## config.mk

```make
export PLATFORM = asap7
export DESIGN_NAME = alu_arbiter
export DESIGN_NICKNAME = d
export VERILOG_FILES = /design/src/rtl/alu_pkg.sv /design/src/rtl/alu.sv /design/src/rtl/alu_arbiter_rr_picker.sv /design/src/rtl/alu_arbiter.sv
export SDC_FILE = /design/constraint.sdc
export NUM_CORES = 1
export LEC_CHECK = 0
export BUFFER_PORTS_ARGS = -buffer_cell BUFx2_ASAP7_75t_R
export CORE_ASPECT_RATIO = 0.75
export CORE_MARGIN = 1
export CORE_UTILIZATION = 58
export CORNER = TC
export CTS_CLUSTER_SIZE = 14
export DETAILED_ROUTE_END_ITERATION = 16
export PLACE_DENSITY = 0.84
export SLEW_MARGIN = 20
export SYNTH_ARGS = -nofsm -noshare
export SYNTH_HDL_FRONTEND = slang
export SYNTH_HIERARCHICAL = 1
export SYNTH_MINIMUM_KEEP_SIZE = 0
export SYNTH_SLANG_ARGS = --single-unit
```

## constraint.sdc

```tcl
# times in ps, capacitances in fF
create_clock -name clk -period 570 [get_ports clk]
set_input_delay 114 -clock clk [delete_from_list [all_inputs] [get_ports clk]]
set_output_delay 114 -clock clk [all_outputs]
set_load 5 [all_outputs]
```

## src/rtl/alu_pkg.sv

```systemverilog
// alu_pkg: shared ALU opcodes, widths and the arbiter FSM state type.
// Imported by alu, rr_picker users and alu_arbiter.
package alu_pkg;
  localparam int ALU_DATA_W = 16;
  localparam int ALU_CTRL_W = 4;
  localparam logic [ALU_CTRL_W-1:0] ALU_ADD    = 4'h0;
  localparam logic [ALU_CTRL_W-1:0] ALU_SUB    = 4'h1;
  localparam logic [ALU_CTRL_W-1:0] ALU_AND    = 4'h2;
  localparam logic [ALU_CTRL_W-1:0] ALU_XOR    = 4'h3;
  localparam logic [ALU_CTRL_W-1:0] ALU_SHL    = 4'h4;
  localparam logic [ALU_CTRL_W-1:0] ALU_SHR    = 4'h5;
  localparam logic [ALU_CTRL_W-1:0] ALU_OP_MAX = 4'h5;
  typedef enum logic [1:0] {IDLE, EXEC, RESP} arb_state_t;
endpackage

```

## src/rtl/alu.sv

```systemverilog
// alu: 16-bit combinational ALU.
// Ports: op1, op2 operands; ctrl opcode; result (0 for illegal opcodes).
module alu
  import alu_pkg::*;
(
  input  logic [ALU_DATA_W-1:0] op1,
  input  logic [ALU_DATA_W-1:0] op2,
  input  logic [ALU_CTRL_W-1:0] ctrl,
  output logic [ALU_DATA_W-1:0] result
);
  // Any shift amount of 16 or more clears the operand.
  logic big;
  assign big = |op2[ALU_DATA_W-1:4];
  always_comb begin
    result = '0;
    case (ctrl)
      ALU_ADD: result = op1 + op2;
      ALU_SUB: result = op1 - op2;
      ALU_AND: result = op1 & op2;
      ALU_XOR: result = op1 ^ op2;
      ALU_SHL: result = big ? '0 : op1 << op2[3:0];
      ALU_SHR: result = big ? '0 : op1 >> op2[3:0];
      default: result = '0;
    endcase
  end
endmodule

```

## src/rtl/alu_arbiter_rr_picker.sv

```systemverilog
// rr_picker: combinational round-robin one-hot select.
// Ports: req request vector; ptr last granted index; gnt one-hot grant; idx grant index.
module rr_picker #(
  parameter int N = 4,
  parameter int W = (N > 1) ? $clog2(N) : 1
) (
  input  logic [N-1:0] req,
  input  logic [W-1:0] ptr,
  output logic [N-1:0] gnt,
  output logic [W-1:0] idx
);
  logic [W-1:0] j;
  logic hit;
  // Search starts one past the pointer so the last winner is considered last.
  always_comb begin
    gnt = '0;
    idx = '0;
    hit = 1'b0;
    j = '0;
    for (int k = 1; k <= N; k++) begin
      j = W'((int'(ptr) + k) % N);
      if (!hit && req[j]) begin
        hit = 1'b1;
        gnt[j] = 1'b1;
        idx = j;
      end
    end
  end
endmodule

```

## src/rtl/alu_arbiter.sv

```systemverilog
// alu_arbiter: round-robin sharing of one ALU between NUM_REQ requesters.
// Ports: clk, rst_n (async active-low); req_valid/req_ready/req_op1/req_op2/req_ctrl
// request channel per requester; rsp_valid/rsp_ready per requester with shared
// rsp_result/rsp_err; busy while an operation is in flight.
module alu_arbiter
  import alu_pkg::*;
#(
  parameter int NUM_REQ = 4,
  parameter int DATA_W  = ALU_DATA_W,
  parameter int CTRL_W  = ALU_CTRL_W
) (
  input  logic                       clk,
  input  logic                       rst_n,
  input  logic [NUM_REQ-1:0]         req_valid,
  output logic [NUM_REQ-1:0]         req_ready,
  input  logic [NUM_REQ*DATA_W-1:0]  req_op1,
  input  logic [NUM_REQ*DATA_W-1:0]  req_op2,
  input  logic [NUM_REQ*CTRL_W-1:0]  req_ctrl,
  output logic [NUM_REQ-1:0]         rsp_valid,
  input  logic [NUM_REQ-1:0]         rsp_ready,
  output logic [DATA_W-1:0]          rsp_result,
  output logic                       rsp_err,
  output logic                       busy
);
  localparam int IW = (NUM_REQ > 1) ? $clog2(NUM_REQ) : 1;
  arb_state_t state, next;
  logic [IW-1:0] owner, last, pick;
  logic [NUM_REQ-1:0] gnt;
  logic [DATA_W-1:0] op1_q, op2_q, res_q, alu_res;
  logic [CTRL_W-1:0] ctrl_q;
  logic err_q;
  rr_picker #(.N(NUM_REQ), .W(IW)) u_pick (
    .req (req_valid),
    .ptr (last),
    .gnt (gnt),
    .idx (pick)
  );
  alu u_alu (
    .op1    (op1_q),
    .op2    (op2_q),
    .ctrl   (ctrl_q),
    .result (alu_res)
  );
  always_ff @(posedge clk or negedge rst_n) begin
    if (!rst_n) state <= IDLE;
    else        state <= next;
  end
  always_comb begin
    next = state;
    req_ready = '0;
    rsp_valid = '0;
    case (state)
      IDLE: begin
        req_ready = gnt;
        if (|req_valid) next = EXEC;
      end
      EXEC: next = RESP;
      RESP: begin
        rsp_valid[owner] = 1'b1;
        if (rsp_ready[owner]) next = IDLE;
      end
      default: next = IDLE;
    endcase
  end
  always_ff @(posedge clk or negedge rst_n) begin
    if (!rst_n) begin
      op1_q  <= '0;
      op2_q  <= '0;
      ctrl_q <= '0;
      res_q  <= '0;
      err_q  <= 1'b0;
      owner  <= '0;
      last   <= IW'(NUM_REQ - 1);
    end else if (state == IDLE && |req_valid) begin
      op1_q  <= req_op1[pick*DATA_W +: DATA_W];
      op2_q  <= req_op2[pick*DATA_W +: DATA_W];
      ctrl_q <= req_ctrl[pick*CTRL_W +: CTRL_W];
      owner  <= pick;
      last   <= pick;
    end else if (state == EXEC) begin
      res_q <= alu_res;
      err_q <= ctrl_q > ALU_OP_MAX;
    end
  end
  assign busy       = state != IDLE;
  assign rsp_result = res_q;
  assign rsp_err    = err_q;
endmodule

```

## asap7_excerpts/config.mk

```make
# From asap7/config.mk (excerpt)
# A value set with ?= is a default, which the design's own settings replace.
export DONT_USE_CELLS          = *x1p*_ASAP7* *xp*_ASAP7*
export DONT_USE_CELLS          += SDF* ICG*
export IO_PLACER_H             ?= M4
export IO_PLACER_V             ?= M5
export MIN_ROUTING_LAYER       ?= M2
export MIN_CLK_ROUTING_LAYER   ?= M4
export MAX_ROUTING_LAYER       ?= M7
```

## asap7_excerpts/tech.lef

```lef
# From asap7/lef/asap7_tech_1x_201209.lef (excerpt)
LAYER M2
  TYPE ROUTING ;
  DIRECTION HORIZONTAL ;
  WIDTH 0.018 ;
  PITCH 0.045 0.036 ;
END M2
LAYER M3
  TYPE ROUTING ;
  DIRECTION VERTICAL ;
  PITCH 0.036 ;
  WIDTH 0.018 ;
END M3
LAYER M4
  TYPE ROUTING ;
  DIRECTION HORIZONTAL ;
  PITCH 0.048 ;
  WIDTH 0.024 ;
END M4
LAYER M5
  TYPE ROUTING ;
  DIRECTION VERTICAL ;
  PITCH 0.048 ;
  WIDTH 0.024 ;
END M5
LAYER M6
  TYPE ROUTING ;
  DIRECTION HORIZONTAL ;
  PITCH 0.064 ;
  WIDTH 0.032 ;
END M6
LAYER M7
  TYPE ROUTING ;
  DIRECTION VERTICAL ;
  PITCH 0.064 ;
  WIDTH 0.032 ;
  TYPE ROUTING ;
  DIRECTION VERTICAL ;
END M7
# From asap7/lef/asap7sc7p5t_28_R_1x_220121a.lef (excerpt)
SITE asap7sc7p5t
  CLASS CORE ;
  SIZE 0.054 BY 0.270 ;
END asap7sc7p5t
```

## asap7_excerpts/setRC.tcl

```tcl
# From asap7/setRC.tcl (excerpt)
# Resistance in kohm and capacitance in fF, per um of wire. Final timing uses extracted values instead.
set_layer_rc -layer M2 -resistance 4.62311E-02 -capacitance 1.84542E-01
set_layer_rc -layer M3 -resistance 3.63251E-02 -capacitance 1.53955E-01
set_layer_rc -layer M4 -resistance 2.03083E-02 -capacitance 1.89434E-01
set_layer_rc -layer M5 -resistance 1.93005E-02 -capacitance 1.71593E-01
set_layer_rc -layer M6 -resistance 1.18619E-02 -capacitance 1.76146E-01
set_layer_rc -layer M7 -resistance 1.25311E-02 -capacitance 1.47030E-01
set_wire_rc -signal -resistance 3.23151E-02 -capacitance 1.73323E-01
set_wire_rc -clock -resistance 5.13971E-02 -capacitance 1.44549E-01
```

## asap7_excerpts/cells.lib

```liberty
/* Excerpt of the cell library that the flow read, with its values unchanged. Cells: for some kinds
   of gate, the type with the most total area after synthesis (run 1). It also covers part of the
   worst setup path after synthesis (run 1). Delay tables are given for some arcs of that path.
   Further tables are examples, with their first few index points only. Units and nominal
   conditions, the same in each file, are given once. Other cells, attributes and tables are
   omitted. */
/* asap7/lib/NLDM/asap7sc7p5t_AO_RVT_TT_nldm_211120.lib.gz */
library (asap7sc7p5t_AO_RVT_TT_nldm_211120) {
  delay_model : table_lookup;
  capacitive_load_unit (1,ff);
  leakage_power_unit : "1pW";
  time_unit : "1ps";
  voltage_unit : "1V";
  nom_temperature : 25;
  nom_voltage : 0.7;
  operating_conditions (PVT_0P7V_25C) {
    process : 1;
    temperature : 25;
    voltage : 0.7;
  }
  cell (AO21x1_ASAP7_75t_R) {
    area : 0.08748;
    leakage_power () {
      value : 121.333;
    }
    pin (Y) {
      direction : output;
      function : "(A1 * A2) + (B)";
    }
    pin (A1) {
      direction : input;
      capacitance : 0.556025;
      rise_capacitance : 0.556025;
      fall_capacitance : 0.547479;
    }
    pin (A2) {
      direction : input;
      capacitance : 0.57002;
      rise_capacitance : 0.57002;
      fall_capacitance : 0.56961;
    }
    pin (B) {
      direction : input;
      capacitance : 0.570737;
      rise_capacitance : 0.56451;
      fall_capacitance : 0.570737;
    }
  }
}
/* asap7/lib/NLDM/asap7sc7p5t_INVBUF_RVT_TT_nldm_220122.lib.gz */
library (asap7sc7p5t_INVBUF_RVT_TT_nldm_211120) {
  lu_table_template (delay_template_7x7_x1) {
    variable_1 : input_net_transition;
    variable_2 : total_output_net_capacitance;
  }
  cell (BUFx3_ASAP7_75t_R) {
    area : 0.08748;
    pin (Y) {
      direction : output;
      function : "A";
      timing () {
        related_pin : "A";
        timing_sense : positive_unate;
        timing_type : combinational;
        cell_rise (delay_template_7x7_x1) {
          index_1 ("5, 10, 20, 40, 80, 160, 320");
          index_2 ("1.44, 2.88, 5.76, 11.52, 23.04, 46.08, 92.16");
          values ( \
            "15.3359, 17.743, 21.9643, 29.8402, 45.2127, 75.7325, 136.685", \
            "17.108, 19.5031, 23.7218, 31.6066, 46.9681, 77.5072, 138.462", \
            "20.3993, 22.7706, 26.961, 34.7612, 50.1283, 80.6707, 141.619", \
            "25.6271, 28.069, 32.3295, 40.228, 55.5787, 85.9752, 146.954", \
            "32.6833, 35.2581, 39.5581, 47.4627, 62.842, 93.3083, 154.336", \
            "41.9449, 44.8229, 49.3642, 57.2867, 72.6131, 103.187, 164.469", \
            "53.6869, 56.99, 62.0785, 70.2437, 85.4655, 115.86, 176.886" \
          );
        }
      }
    }
    pin (A) {
      direction : input;
      capacitance : 0.62959;
      rise_capacitance : 0.62959;
      fall_capacitance : 0.629566;
    }
  }
  cell (INVx1_ASAP7_75t_R) {
    area : 0.04374;
    leakage_power () {
      value : 51.1588;
    }
    pin (Y) {
      direction : output;
      function : "!A";
    }
    pin (A) {
      direction : input;
      capacitance : 0.619928;
      rise_capacitance : 0.619928;
      fall_capacitance : 0.619647;
    }
  }
}
/* asap7/lib/NLDM/asap7sc7p5t_OA_RVT_TT_nldm_211120.lib.gz */
library (asap7sc7p5t_OA_RVT_TT_nldm_211120) {
  lu_table_template (delay_template_7x7_x1) {
    variable_1 : input_net_transition;
    variable_2 : total_output_net_capacitance;
  }
  cell (OA211x2_ASAP7_75t_R) {
    area : 0.11664;
    leakage_power () {
      value : 158.446;
    }
    pin (Y) {
      direction : output;
      function : "(A1 * B * C) + (A2 * B * C)";
    }
    pin (A1) {
      direction : input;
      capacitance : 0.488092;
      rise_capacitance : 0.483123;
      fall_capacitance : 0.488092;
    }
    pin (A2) {
      direction : input;
      capacitance : 0.516908;
      rise_capacitance : 0.516651;
      fall_capacitance : 0.516908;
    }
    pin (B) {
      direction : input;
      capacitance : 0.393812;
      rise_capacitance : 0.393812;
      fall_capacitance : 0.387549;
    }
    pin (C) {
      direction : input;
      capacitance : 0.404454;
      rise_capacitance : 0.404454;
      fall_capacitance : 0.395856;
    }
  }
  cell (OA21x2_ASAP7_75t_R) {
    area : 0.10206;
    pin (Y) {
      direction : output;
      function : "(A1 * B) + (A2 * B)";
      timing () {
        related_pin : "A1";
        timing_sense : positive_unate;
        timing_type : combinational;
        cell_fall (delay_template_7x7_x1) {
          index_1 ("5, 10, 20, 40, 80, 160, 320");
          index_2 ("1.44, 2.88, 5.76, 11.52, 23.04, 46.08, 92.16");
          values ( \
            "23.8591, 27.3456, 33.0815, 43.1277, 62.1637, 99.7438, 174.61", \
            "25.1168, 28.5936, 34.3381, 44.4101, 63.4601, 101.034, 175.903", \
            "27.6404, 31.1131, 36.8611, 46.9376, 66.0017, 103.549, 178.44", \
            "32.2388, 35.7356, 41.5246, 51.5884, 70.4543, 108.009, 182.874", \
            "39.1001, 42.8197, 48.804, 59.0562, 78.017, 115.582, 190.418", \
            "49.133, 53.105, 59.41, 69.9982, 89.3092, 126.96, 201.885", \
            "63.2581, 67.6833, 74.4906, 85.5832, 104.962, 142.539, 217.486" \
          );
        }
      }
    }
    pin (A1) {
      direction : input;
      capacitance : 0.554684;
      rise_capacitance : 0.547145;
      fall_capacitance : 0.554684;
    }
    pin (A2) {
      direction : input;
      capacitance : 0.584891;
      rise_capacitance : 0.583924;
      fall_capacitance : 0.584891;
    }
    pin (B) {
      direction : input;
      capacitance : 0.572654;
      rise_capacitance : 0.572654;
      fall_capacitance : 0.565111;
    }
  }
}
/* asap7/lib/NLDM/asap7sc7p5t_SEQ_RVT_TT_nldm_220123.lib */
library (asap7sc7p5t_SEQ_RVT_TT_nldm_220123) {
  power_lut_template (passive_power_template_7x1) {
    variable_1 : input_transition_time;
  }
  cell (DFFASRHQNx1_ASAP7_75t_R) {
    area : 0.37908;
    leakage_power () {
      value : 288.555;
    }
    pin (QN) {
      direction : output;
      function : "IQN";
    }
    pin (CLK) {
      direction : input;
      capacitance : 0.462899;
      rise_capacitance : 0.462899;
      fall_capacitance : 0.461096;
      internal_power () {
        when : "(!D * !RESETN * !SETN * !QN)";
        rise_power (passive_power_template_7x1) {
          index_1 ("5, 10, 20");
          values ( \
            "0.267014, 0.264108, 0.259228" \
          );
        }
      }
    }
    pin (D) {
      direction : input;
      capacitance : 0.561679;
      rise_capacitance : 0.561679;
      fall_capacitance : 0.558755;
    }
    pin (RESETN) {
      direction : input;
      capacitance : 0.73979;
      rise_capacitance : 0.73979;
      fall_capacitance : 0.737324;
    }
    pin (SETN) {
      direction : input;
      capacitance : 1.07945;
      rise_capacitance : 1.07724;
      fall_capacitance : 1.07945;
    }
    ff (IQN,IQNN) {
      clear : "!SETN";
      clocked_on : "CLK";
      next_state : "!D";
      preset : "!RESETN";
    }
  }
}
/* asap7/lib/NLDM/asap7sc7p5t_SIMPLE_RVT_TT_nldm_211120.lib.gz */
library (asap7sc7p5t_SIMPLE_RVT_TT_nldm_211120) {
  cell (NAND2x1_ASAP7_75t_R) {
    area : 0.08748;
    leakage_power () {
      value : 91.2355;
    }
    pin (Y) {
      direction : output;
      function : "(!A) + (!B)";
    }
    pin (A) {
      direction : input;
      capacitance : 0.990183;
      rise_capacitance : 0.990183;
      fall_capacitance : 0.953971;
    }
    pin (B) {
      direction : input;
      capacitance : 0.990331;
      rise_capacitance : 0.988843;
      fall_capacitance : 0.990331;
    }
  }
}
```

Use of the excerpt's cells after synthesis (run 1)
Instances and area
  DFFASRHQNx1: count 59, total area 22.366 um^2
  OA211x2: count 108, total area 12.597 um^2
  NAND2x1: count 103, total area 9.010 um^2
  AO21x1: count 97, total area 8.486 um^2
  INVx1: count 184, total area 8.048 um^2
  OA21x2: count 65, total area 6.634 um^2
  BUFx3: count 5, total area 0.437 um^2
  types not in the excerpt (37): count 469, total area 52.080 um^2
  all cells: count 1090, total area 119.658 um^2

Cell delays on the worst setup path before layout (run 1)
OpenSTA, ideal clock, no wires.
Launch
  path type: register to register
  launch clock arrival: 0.0 ps
Arcs
  DFFASRHQNx1: timing arc CLK to QN, transitions rise to fall, input transition 0.0 ps, fanout 1, output load 0.62 fF, cell delay 49.8 ps
  INVx1: timing arc A to Y, transitions fall to rise, input transition 20.3 ps, fanout 2, output load 1.18 fF, cell delay 14.0 ps
  BUFx3: timing arc A to Y, transitions rise to rise, input transition 16.0 ps, fanout 6, output load 4.57 fF, cell delay 23.9 ps
  BUFx2: timing arc A to Y, transitions rise to rise, input transition 17.7 ps, fanout 10, output load 5.98 fF, cell delay 31.3 ps
  BUFx2: timing arc A to Y, transitions rise to rise, input transition 29.9 ps, fanout 10, output load 7.41 fF, cell delay 37.6 ps
  BUFx2: timing arc A to Y, transitions rise to rise, input transition 36.3 ps, fanout 10, output load 7.10 fF, cell delay 38.8 ps
  XNOR2x2: timing arc A to Y, transitions rise to fall, input transition 35.0 ps, fanout 1, output load 2.00 fF, cell delay 43.4 ps
  FAx1: timing arc B to CON, transitions fall to rise, input transition 14.0 ps, fanout 2, output load 2.06 fF, cell delay 34.1 ps
  MAJx2: timing arc B to Y, transitions rise to rise, input transition 56.3 ps, fanout 1, output load 0.96 fF, cell delay 36.9 ps
  MAJx2: timing arc C to Y, transitions rise to rise, input transition 11.7 ps, fanout 2, output load 2.07 fF, cell delay 26.4 ps
  AOI21x1: timing arc A1 to Y, transitions rise to fall, input transition 15.9 ps, fanout 4, output load 2.52 fF, cell delay 16.8 ps
  OA21x2: timing arc A1 to Y, transitions fall to fall, input transition 22.1 ps, fanout 3, output load 2.76 fF, cell delay 31.3 ps
  XOR2x2: timing arc B to Y, transitions fall to rise, input transition 15.8 ps, fanout 1, output load 0.52 fF, cell delay 33.9 ps
  AO221x1: timing arc B1 to Y, transitions rise to rise, input transition 8.8 ps, fanout 1, output load 0.55 fF, cell delay 23.3 ps
  AND3x1: timing arc C to Y, transitions rise to rise, input transition 12.3 ps, fanout 1, output load 0.56 fF, cell delay 23.9 ps
  AO21x1: timing arc B to Y, transitions rise to rise, input transition 11.9 ps, fanout 1, output load 0.56 fF, cell delay 15.4 ps
At the end point
  arrival time: 480.6 ps
  required time: 550.4 ps
  path slack: 69.8 ps

==> results of run 1 <==
-- state kept, by name, indices dropped and copies added, names as in the netlist --
register / count
ctrl_q: 4
last: 2
op1_q: 16
op2_q: 16
owner: 2
rsp_err: 1
rsp_result: 16
state: 2
-- cell usage in the layout (no fill, tap or decap), drive strengths merged, types with 6 or more instances in the layout --
cell,n
OA211,108
AND2,40
AOI21,13
MAJ,8
OA31,6
DFFASRHQN,59
XOR2,7
OR3,24
NOR3,6
NAND2,103
AND3,49
BUF,212
NOR2,51
OA21,65
OR2,21
AO21,100
AO221,24
TIEHI,59
XNOR2,28
INV,188
OR4,19
OAI21,45
-- area by class of cell --
class | count | area share (%)
multi-input combinational | 754 | 60.4
clock inverter | 1 | 0.0549
tie | 59 | 1.94
tap | 90 | 1.98
timing repair buffer | 199 | 11.3
inverter | 187 | 6.21
sequential | 59 | 16.9
clock buffer | 13 | 1.19
-- power groups by stage --
stage	clock network (uW)	logic (uW)	registers, uW
finish	93.4	1560	231
global route	98.2	1610	235
CTS	94.1	1530	231
detailed placement	0	1530	235
global placement	0	1520	233
floorplan	0	1440	223
-- how the worst min path moves through the flow --
stage             from      end  slack (ps)  cells past startpoint
3_5_place_dp   rsp_err  rsp_err          60                      1
5_1_grt        rsp_err  rsp_err          62                      1
2_1_floorplan  rsp_err  rsp_err          56                      1
3_3_place_gp   rsp_err  rsp_err          59                      1
4_1_cts        rsp_err  rsp_err          59                      1
6_report       rsp_err  rsp_err          59                      1
-- per-layer routing --
metal  global-route usage (%)  share of wire, %  vias up  wire length [um]
M1                          -                 -     4032                 -
M2                       30.4                32     5453               960
M3                       22.7                43     1016              1280
M4                       7.67                20      123               599
M7                          0                 0        -                 0
M5                       2.73               3.6        8               107
M6                          0              0.41        0                12
-- kinds of logic after synthesis --
family	share of synthesized area (%)
compound gates	36.7
simple gates	24.5
buf+inv	14.2
flops	18.7
xor+xnor	4.73
fa+ha+maj	1.05
other cells	0.0366
-- critical path, stage by stage (launching register included) --
cell         delay (ps)
DFFASRHQNx1          61
INVx1                31
OR3x1                65
BUFx3                44
OR3x1                32
OA211x2              46
XNOR2x1              37
OR5x1                56
OR3x1                31
OA211x2              33
XNOR2x1              13
AO221x1              26
AND3x1               25
AO21x1               17
-- synth_stat cells, drive strengths merged, types with 2 or more instances --
library cell and number:
OAI22 2, AO32 4, AOI211 4, AO21 100, OR3 24, OA221 5
NOR3 6, BUF 89, AND3 49, OA22 2, OA211 108, OA222 2
XNOR2 28, AOI221 2, AO221 24, NOR2 51, OR4 19, OA21 65
OAI21 45, AND2 40, MAJ 8, DFFASRHQN 59, XOR2 7, AOI21 13
AOI22 2, INV 187, OR2 21, NAND2 103, OA31 6, OR5 5
AND4 5
-- per-stage QoR --
step	area [um^2]	total power [uW]
6_report	133	1880
5_1_grt	133	1940
4_1_cts	133	1860
3_5_place_dp	131	1760
3_3_place_gp	131	1750
2_1_floorplan	122	1670
==> flow_metrics.env, run 1 <==
export IMPL_status="complete, no violations"
export IMPL_drt_total_wl_mm=2.96
export IMPL_dp_hpwl_mm=2.38
export IMPL_row_count=45
export IMPL_start_util_pct=59.6
export IMPL_power_frac_seq_pct=12.3
export IMPL_setup_viol=0
export IMPL_power_frac_comb_pct=82.8
export IMPL_yosys_warnings=34
export IMPL_synth_main_ff_cell="DFFASRHQNx1"
export IMPL_skew_ps=3.89
export IMPL_min_path_type="flop to flop"
export IMPL_leakage_uw=0.100
export IMPL_dieWidth_um=18.6
export IMPL_drive_gt1_share_pct=40.3
export IMPL_core_area_um2=201
export IMPL_clock_fmax_mhz=1870
export IMPL_crit_path_end_kind="flop"
export IMPL_post_place_ws_ps=43.9
export IMPL_synth_top_area_share_pct=18.7
export IMPL_grt_first_pass_wirelength_mm=4.50
export IMPL_clk_path_buf_depth=2
export IMPL_cp_start_kind="flop"
export IMPL_crit_start="ctrl_q[1]"
export IMPL_setup_slack_ps=34.0
export IMPL_netlist_instances=1090
export IMPL_syn_avg_cell_area_um2=0.110
export IMPL_ys_top_cells_by_area="DFFASRHQNx1 19%, OA211x2 11%, NAND2x1 7.5%, AO21x1 7.1%, INVx1 6.7%"
export IMPL_ys_ff_latch=59
export IMPL_syn_area_um2=120
export IMPL_path_class="flop to flop"
export IMPL_internal_power_uw=969
export IMPL_ant_nets=0
export IMPL_reg2reg_depth=13
export IMPL_worstPathArrival_ps=581
export IMPL_hold_viol_final=0
export IMPL_layout_nets=1424
export IMPL_cts_buffers=9
export IMPL_ys_async_sr_fraction_pct=100
export IMPL_wire_per_inst_um=2.17
export IMPL_port_buffers=179
export IMPL_sw_frac_of_total_pct=48.5
export IMPL_cts_resized=0
export IMPL_cts_tree="built"
export IMPL_clk_pin_slew_ps=20
export IMPL_peakVddDrop_v=0.00679
export IMPL_ios=180
export IMPL_grt_max_degree=103
export IMPL_area_growth_pct=10.9
export IMPL_endpoint="rsp_result[15]"
export IMPL_rsz0062_at_grt="false"
export IMPL_cts_sinks=59
export IMPL_r2r_start="ctrl_q[1]"
export IMPL_firstDrtPassIters=4
export IMPL_fillers=1134
export IMPL_pwr_share_clk_pct=5.0
export IMPL_ys_seq_area_share_pct=18.7
export IMPL_fin_crit_ps=536
export IMPL_finalSetupTns_ps=0
export IMPL_dp_cells=1348
export IMPL_grt_pass1_vias=9095
export IMPL_clockRootBuffer="BUFx4"
export IMPL_seq_area_um2=22.4
export IMPL_vias_per_cell=7.81
export IMPL_die_height_um=14.4
export IMPL_cap_violations=0
export IMPL_fin_hold_ws_ps=58.5
export IMPL_gp_congestion=0.651
export IMPL_yosysUniqueCellTypes=44
export IMPL_worst_slew_pin_slew_ps=227
export IMPL_rrSetupSlack_ps=34
export IMPL_reg2reg_to="rsp_result[15]"
export IMPL_die_area_um2=268
export IMPL_fin_crit_sh_pct=94.0
export IMPL_grt_remaining_overflow=0
export IMPL_insertion_delay_ps=62
export IMPL_synth_top_area_cell="DFFASRHQNx1"
export IMPL_multiInputGateArea_um2=80.2
export IMPL_vias=10632
export IMPL_maxSlewHeadroom_pct=29.1
export IMPL_grtUsageTotal_pct=12.9
export IMPL_worstPathMaxFanout=9
export IMPL_h_tree_depth=3
export IMPL_diodes=0
export IMPL_fin_cells=1362
export IMPL_hold_buffers=0
export IMPL_drc=0
export IMPL_drt_initial_drc_count=337
export IMPL_p_per_area_nw_per_um2=14200
export IMPL_final_util_pct=66.1
export IMPL_worstPathRequired_ps=615
export IMPL_drv_slew=0
export IMPL_cts_setup_buffers=0
export IMPL_p_sw_uw=913
Note: power is estimated with default switching activity, not from simulation.
==> inputs of run 2 (changes only) <==
--- a/config.mk
+++ b/config.mk
@@ -5,14 +5,14 @@
 export SDC_FILE = /design/constraint.sdc
 export NUM_CORES = 1
 export LEC_CHECK = 0
-export BUFFER_PORTS_ARGS = -buffer_cell BUFx2_ASAP7_75t_R
 export CORE_ASPECT_RATIO = 0.75
 export CORE_MARGIN = 1
-export CORE_UTILIZATION = 58
+export CORE_UTILIZATION = 60
 export CORNER = TC
 export CTS_CLUSTER_SIZE = 14
 export DETAILED_ROUTE_END_ITERATION = 16
-export PLACE_DENSITY = 0.84
+export DONT_BUFFER_PORTS = 1
+export PLACE_DENSITY = 0.78
 export SLEW_MARGIN = 20
 export SYNTH_ARGS = -nofsm -noshare
 export SYNTH_HDL_FRONTEND = slang
==> run 2 against run 1 <==
  * Non-clock buffer count is 179 lower
  * Core utilization decreased by 5.3 points
  * Register-to-register slack better by 13 ps
  * Sequential power hardly changed
  * First-iteration DRC count is 17% lower
  * Via count decreased by 7.9%
  * Global-route usage down 0.20 points
  * Flip-flop and latch count unchanged
  * Clock power increased by 12%
  * Combinational power shrank 3%
  * Highest routed layer is now M5
==> flow_metrics.env, run 2 (same netlist as run 1, synthesis figures left out) <==
export IMPL_cts_resized=0
export IMPL_clk_pin_slew_ps=20
export IMPL_vias=9791
export IMPL_start_util_pct=60.6
export IMPL_setup_slack_ps=47.0
export IMPL_ant_nets=0
export IMPL_cap_violations=0
export IMPL_final_common_cell="INVx1"
export IMPL_fin_cells=1183
export IMPL_cts_sinks=59
export IMPL_clk_path_buf_depth=2
export IMPL_diodes=0
export IMPL_finalSetupTns_ps=0
export IMPL_grt_first_pass_wirelength_mm=4.23
export IMPL_drt_total_wl_mm=2.83
export IMPL_drt_initial_drc_count=279
export IMPL_area_growth_pct=0.378
export IMPL_fin_hold_ws_ps=24.4
export IMPL_peakVddDrop_v=0.00679
export IMPL_rsz0062_at_grt="false"
export IMPL_post_place_ws_ps=57.7
export IMPL_vias_per_cell=8.28
export IMPL_skew_ps=3.78
export IMPL_cp_start_kind="flop"
export IMPL_worstPathRequired_ps=614
export IMPL_cts_buffers=9
export IMPL_layout_nets=1245
export IMPL_status="complete, no violations"
export IMPL_ios=180
export IMPL_dieWidth_um=18.3
export IMPL_fin_crit_ps=523
export IMPL_crit_path_end_kind="flop"
export IMPL_core_area_um2=197
export IMPL_setup_viol=0
export IMPL_cts_tree="built"
export IMPL_sw_frac_of_total_pct=48.4
export IMPL_min_path_type="primary input to asynchronous set/reset pin"
export IMPL_drive_gt1_share_pct=30.5
export IMPL_power_frac_seq_pct=12.4
export IMPL_dp_hpwl_mm=2.25
export IMPL_power_frac_comb_pct=81.9
export IMPL_fillers=1115
export IMPL_p_sw_uw=897
export IMPL_firstDrtPassIters=4
export IMPL_worstPathArrival_ps=567
export IMPL_p_per_area_nw_per_um2=15400
export IMPL_rrSetupSlack_ps=47
export IMPL_drv_slew=0
export IMPL_p_total_uw=1850
export IMPL_grt_max_degree=63
export IMPL_insertion_delay_ps=63
export IMPL_wire_per_inst_um=2.40
export IMPL_grt_remaining_overflow=0
export IMPL_die_area_um2=260
export IMPL_grt_pass1_vias=8374
export IMPL_die_height_um=14.2
export IMPL_grtUsageTotal_pct=12.7
export IMPL_worstPathMaxFanout=9
export IMPL_layout_cells_most_common_list="183 x INVx1, 108 x OA211x2, 103 x NAND2x1, 97 x AO21x1, 65 x OA21x2"
export IMPL_port_buffers=0
export IMPL_row_count=45
export IMPL_clockRootBuffer="BUFx4"
export IMPL_path_class="flop to flop"
export IMPL_worst_slew_pin_slew_ps=196
export IMPL_drc=0
export IMPL_dp_cells=1169
export IMPL_internal_power_uw=956
export IMPL_clock_fmax_mhz=1910
export IMPL_cts_setup_buffers=0
export IMPL_maxSlewHeadroom_pct=38.8
export IMPL_h_tree_depth=3
export IMPL_leakage_uw=0.0879
export IMPL_hold_viol_final=0
export IMPL_fin_crit_sh_pct=91.8
export IMPL_pwr_share_clk_pct=5.7
export IMPL_hold_buffers=0
export IMPL_gp_congestion=0.650
[run 2: layout make-up]
| cell class | instances | area [um^2] | share of cell area [%] |
|---|---|---|---|
| Clock buffer | 14 | 1.88 | 1.57 |
| Inverter | 187 | 8.24 | 6.86 |
| Multi-Input combinational cell | 754 | 80.2 | 66.8 |
| Sequential cell | 59 | 22.4 | 18.6 |
| Tap cell | 90 | 2.62 | 2.18 |
| Tie cell | 59 | 2.58 | 2.15 |
| Timing Repair Buffer | 20 | 2.22 | 1.85 |
[run 2: layer usage]
| metal | routed length [um] | vias up | track usage (%) |
|---|---|---|---|
| M2 | 994 | 5090 | 30.9 |
| M3 | 1210 | 895 | 22.7 |
| M7 | 0 | - | 0 |
| M5 | 124 | 0 | 2.58 |
| M1 | - | 3675 | - |
| M6 | 0 | 0 | 0 |
| M4 | 500 | 131 | 5.80 |
[run 2: through the flow]
step	cell area, um^2	utilization (%)
after global routing	120	60.8
after detailed placement	118	59.9
after floorplan	122	-
after CTS	120	60.8
after global placement	118	59.9
final	120	60.8
[run 2: path summary, 6_finish.rpt]
kind | start | to | depth (start not counted)
max reg2reg | ctrl_q[2] | rsp_result[11] | 13
min | rst_n | rsp_result[3] | 0
min in group clk | rsp_err | rsp_err | 1
max in group asynchronous | rst_n | last[0] | 0
max | ctrl_q[2] | rsp_result[11] | 13
min reg2reg | rsp_err | rsp_err | 1
[run 2: power by group through the flow]
stage / sequential, uW / combinational, uW / clock (uW)
finish: 231 / 1520 / 105
global route: 234 / 1570 / 109
CTS: 231 / 1500 / 106
detailed placement: 234 / 1500 / 0
global placement: 233 / 1490 / 0
floorplan: 223 / 1440 / 0
[run 2: worst max-delay path: stages (launching register included)]
cell and delay (ps):
DFFASRHQNx1 60, INVx1 29, OR3x1 65, BUFx6f 37
OA221x2 45, OR4x1 46, OA21x2 23, OA31x2 26
AO21x1 38, OA21x2 32, XOR2x2 32, AO221x1 24
AND3x1 24, AO21x1 17
==> inputs of run 3 (changes only) <==
--- a/config.mk
+++ b/config.mk
@@ -12,8 +12,7 @@
 export CTS_CLUSTER_SIZE = 14
 export DETAILED_ROUTE_END_ITERATION = 16
 export DONT_BUFFER_PORTS = 1
-export PLACE_DENSITY = 0.78
-export SLEW_MARGIN = 20
+export PLACE_DENSITY_LB_ADDON = 0.2
 export SYNTH_ARGS = -nofsm -noshare
 export SYNTH_HDL_FRONTEND = slang
 export SYNTH_HIERARCHICAL = 1
==> run 3 against run 2 <==
  * Combinational power about the same
  * Cell count rose by 0.25%
  * Total power grew 0.53%
  * Critical path depth did not move
  * Sequential power about the same
  * Sequential share of layout area barely moved
  * Via count grew 1.2%
  * Worst hold slack worse by 0.61 ps
  * Setup slack gained 9.3 ps
  * Highest routed layer is now M6
  * Flip-flop and latch count unchanged
  * Global-route usage up 0.39 points
  * Largest power group unchanged
  * Die area unchanged
==> flow_metrics.env, run 3 (same netlist as run 1, synthesis figures left out) <==
export IMPL_grt_first_pass_wirelength_mm=4.36
export IMPL_dp_hpwl_mm=2.29
export IMPL_multiInputGateArea_um2=80.2
export IMPL_finalSetupTns_ps=0
export IMPL_m4_usage_pct=6.20
export IMPL_peakVddDrop_v=0.0113
export IMPL_layout_cells_most_common_list="183 x INVx1, 108 x OA211x2, 103 x NAND2x1, 97 x AO21x1, 65 x OA21x2"
export IMPL_rrSetupSlack_ps=56
export IMPL_status="complete, no violations"
export IMPL_busiest_layer="M2"
export IMPL_area_growth_pct=0.451
export IMPL_worstPathArrival_ps=561
export IMPL_setup_slack_ps=56.2
export IMPL_min_path_type="primary input to asynchronous set/reset pin"
export IMPL_rsz0062_at_grt="false"
export IMPL_insertion_delay_ps=64
export IMPL_ios=180
export IMPL_hold_viol_final=0
export IMPL_drt_total_wl_mm=2.91
export IMPL_setup_viol=0
export IMPL_fin_crit_sh_pct=90.1
export IMPL_cts_tree="built"
export IMPL_fillers=1145
export IMPL_core_area_um2=197
export IMPL_grt_remaining_overflow=0
export IMPL_worstPathRequired_ps=617
export IMPL_globalRoutem3Util_pct=23.5
export IMPL_cts_sinks=59
export IMPL_diodes=0
export IMPL_reg2reg_to="rsp_result[11]"
export IMPL_seq_area_um2=22.4
export IMPL_drv_slew=0
export IMPL_grt_pass1_vias=8308
export IMPL_dieWidth_um=18.3
export IMPL_drive_gt1_share_pct=30.7
export IMPL_leakage_uw=0.0880
export IMPL_clk_path_buf_depth=2
export IMPL_cts_setup_buffers=0
export IMPL_grt_max_degree=82
export IMPL_clockRootBuffer="BUFx4"
export IMPL_gp_congestion=0.656
export IMPL_crit_path_end_kind="flop"
export IMPL_cts_buffers=9
export IMPL_worstPathMaxFanout=9
export IMPL_vias_per_cell=8.35
export IMPL_maxSlewHeadroom_pct=36.5
export IMPL_vias=9906
export IMPL_h_tree_depth=3
export IMPL_die_height_um=14.2
export IMPL_p_total_uw=1860
export IMPL_final_common_cell="INVx1"
export IMPL_path_class="flop to flop"
export IMPL_reg2reg_depth=13
export IMPL_layout_nets=1246
export IMPL_wire_per_inst_um=2.45
export IMPL_worst_slew_pin_slew_ps=203
export IMPL_hold_buffers=0
export IMPL_clk_pin_slew_ps=22
export IMPL_drc=0
export IMPL_row_count=45
export IMPL_drt_initial_drc_count=324
export IMPL_ant_nets=0
export IMPL_cap_violations=0
export IMPL_die_area_um2=260
export IMPL_skew_ps=4.40
export IMPL_firstDrtPassIters=4
export IMPL_post_place_ws_ps=65.6
export IMPL_cts_resized=0
export IMPL_grtUsageTotal_pct=13.1
export IMPL_use_m2_pct=31.8
export IMPL_fin_crit_ps=514
export IMPL_start_util_pct=60.6
export IMPL_r2r_start="ctrl_q[1]"
export IMPL_port_buffers=0
export IMPL_p_per_area_nw_per_um2=15500
export IMPL_cp_start_kind="flop"
export IMPL_clock_fmax_mhz=1950
run 3: cell types whose count changed in the layout (fill, tap and decap cells not counted):
cell    change
BUFx3       +2
BUFx2       +1
BUFx8       -1
INVx3       +1
INVx4       +1
BUFx6f      -1
run 3: worst max-delay path, stage by stage, from the launching register on:
cell and delay (ps):
DFFASRHQNx1 62, INVx1 35, NOR3x1 53, BUFx3 40, AO21x1 24, XNOR2x2 40
AOI221x1 22, OR4x1 49, AO21x1 39, OA21x2 31, XOR2x2 32, AO221x1 24
AND3x1 24, AO21x1 17
run 3: report_power, final:
group | total (uW) | internal, uW | switching [uW] | leakage [uW]
combinational | 1530 | 698 | 829 | 0.0751
clock | 107 | 59.2 | 47.8 | 0.00248
sequential | 230 | 201 | 28.7 | 0.0104
total | 1860 | 958 | 905 | 0.0880
run 3: area by class of cell:
| class | count | share of cell area [%] |
|---|---|---|
| timing repair buffer | 21 | 1.87 |
| multi-input combinational | 754 | 66.7 |
| clock inverter | 2 | 0.133 |
| clock buffer | 14 | 1.48 |
| tap | 90 | 2.18 |
| inverter | 187 | 6.85 |
| tie | 59 | 2.15 |
| sequential | 59 | 18.6 |
run 3: worst max-delay path by stage:
stage | slack [ps] | start | depth (start not counted) | end
CTS | 61 | op2_q[4] | 12 | rsp_result[15]
global route | 44 | ctrl_q[1] | 13 | rsp_result[15]
detailed placement | 66 | ctrl_q[3] | 13 | rsp_result[11]
floorplan | 70 | op2_q[1] | 15 | rsp_result[10]
global placement | 69 | op2_q[4] | 12 | rsp_result[15]
finish | 56 | ctrl_q[1] | 13 | rsp_result[11]
run 3: per-stage QoR:
stage	hold WS [ps]	cell area, um^2	cells	util, %
finish	23.8	120	1186	60.9
global route	21.1	120	1186	60.9
CTS	24.0	120	1186	60.9
floorplan	56.0	122	1148	-
detailed placement	59.8	118	1170	59.9
global placement	60.0	118	1170	59.9
run 3: routing by layer:
layer / vias to the layer above / wire (um)
M1: 3677 / -
M2: 5158 / 1030
M3: 927 / 1260
M4: 142 / 495
M5: 2 / 121
M6: 0 / 1
M7: - / 0
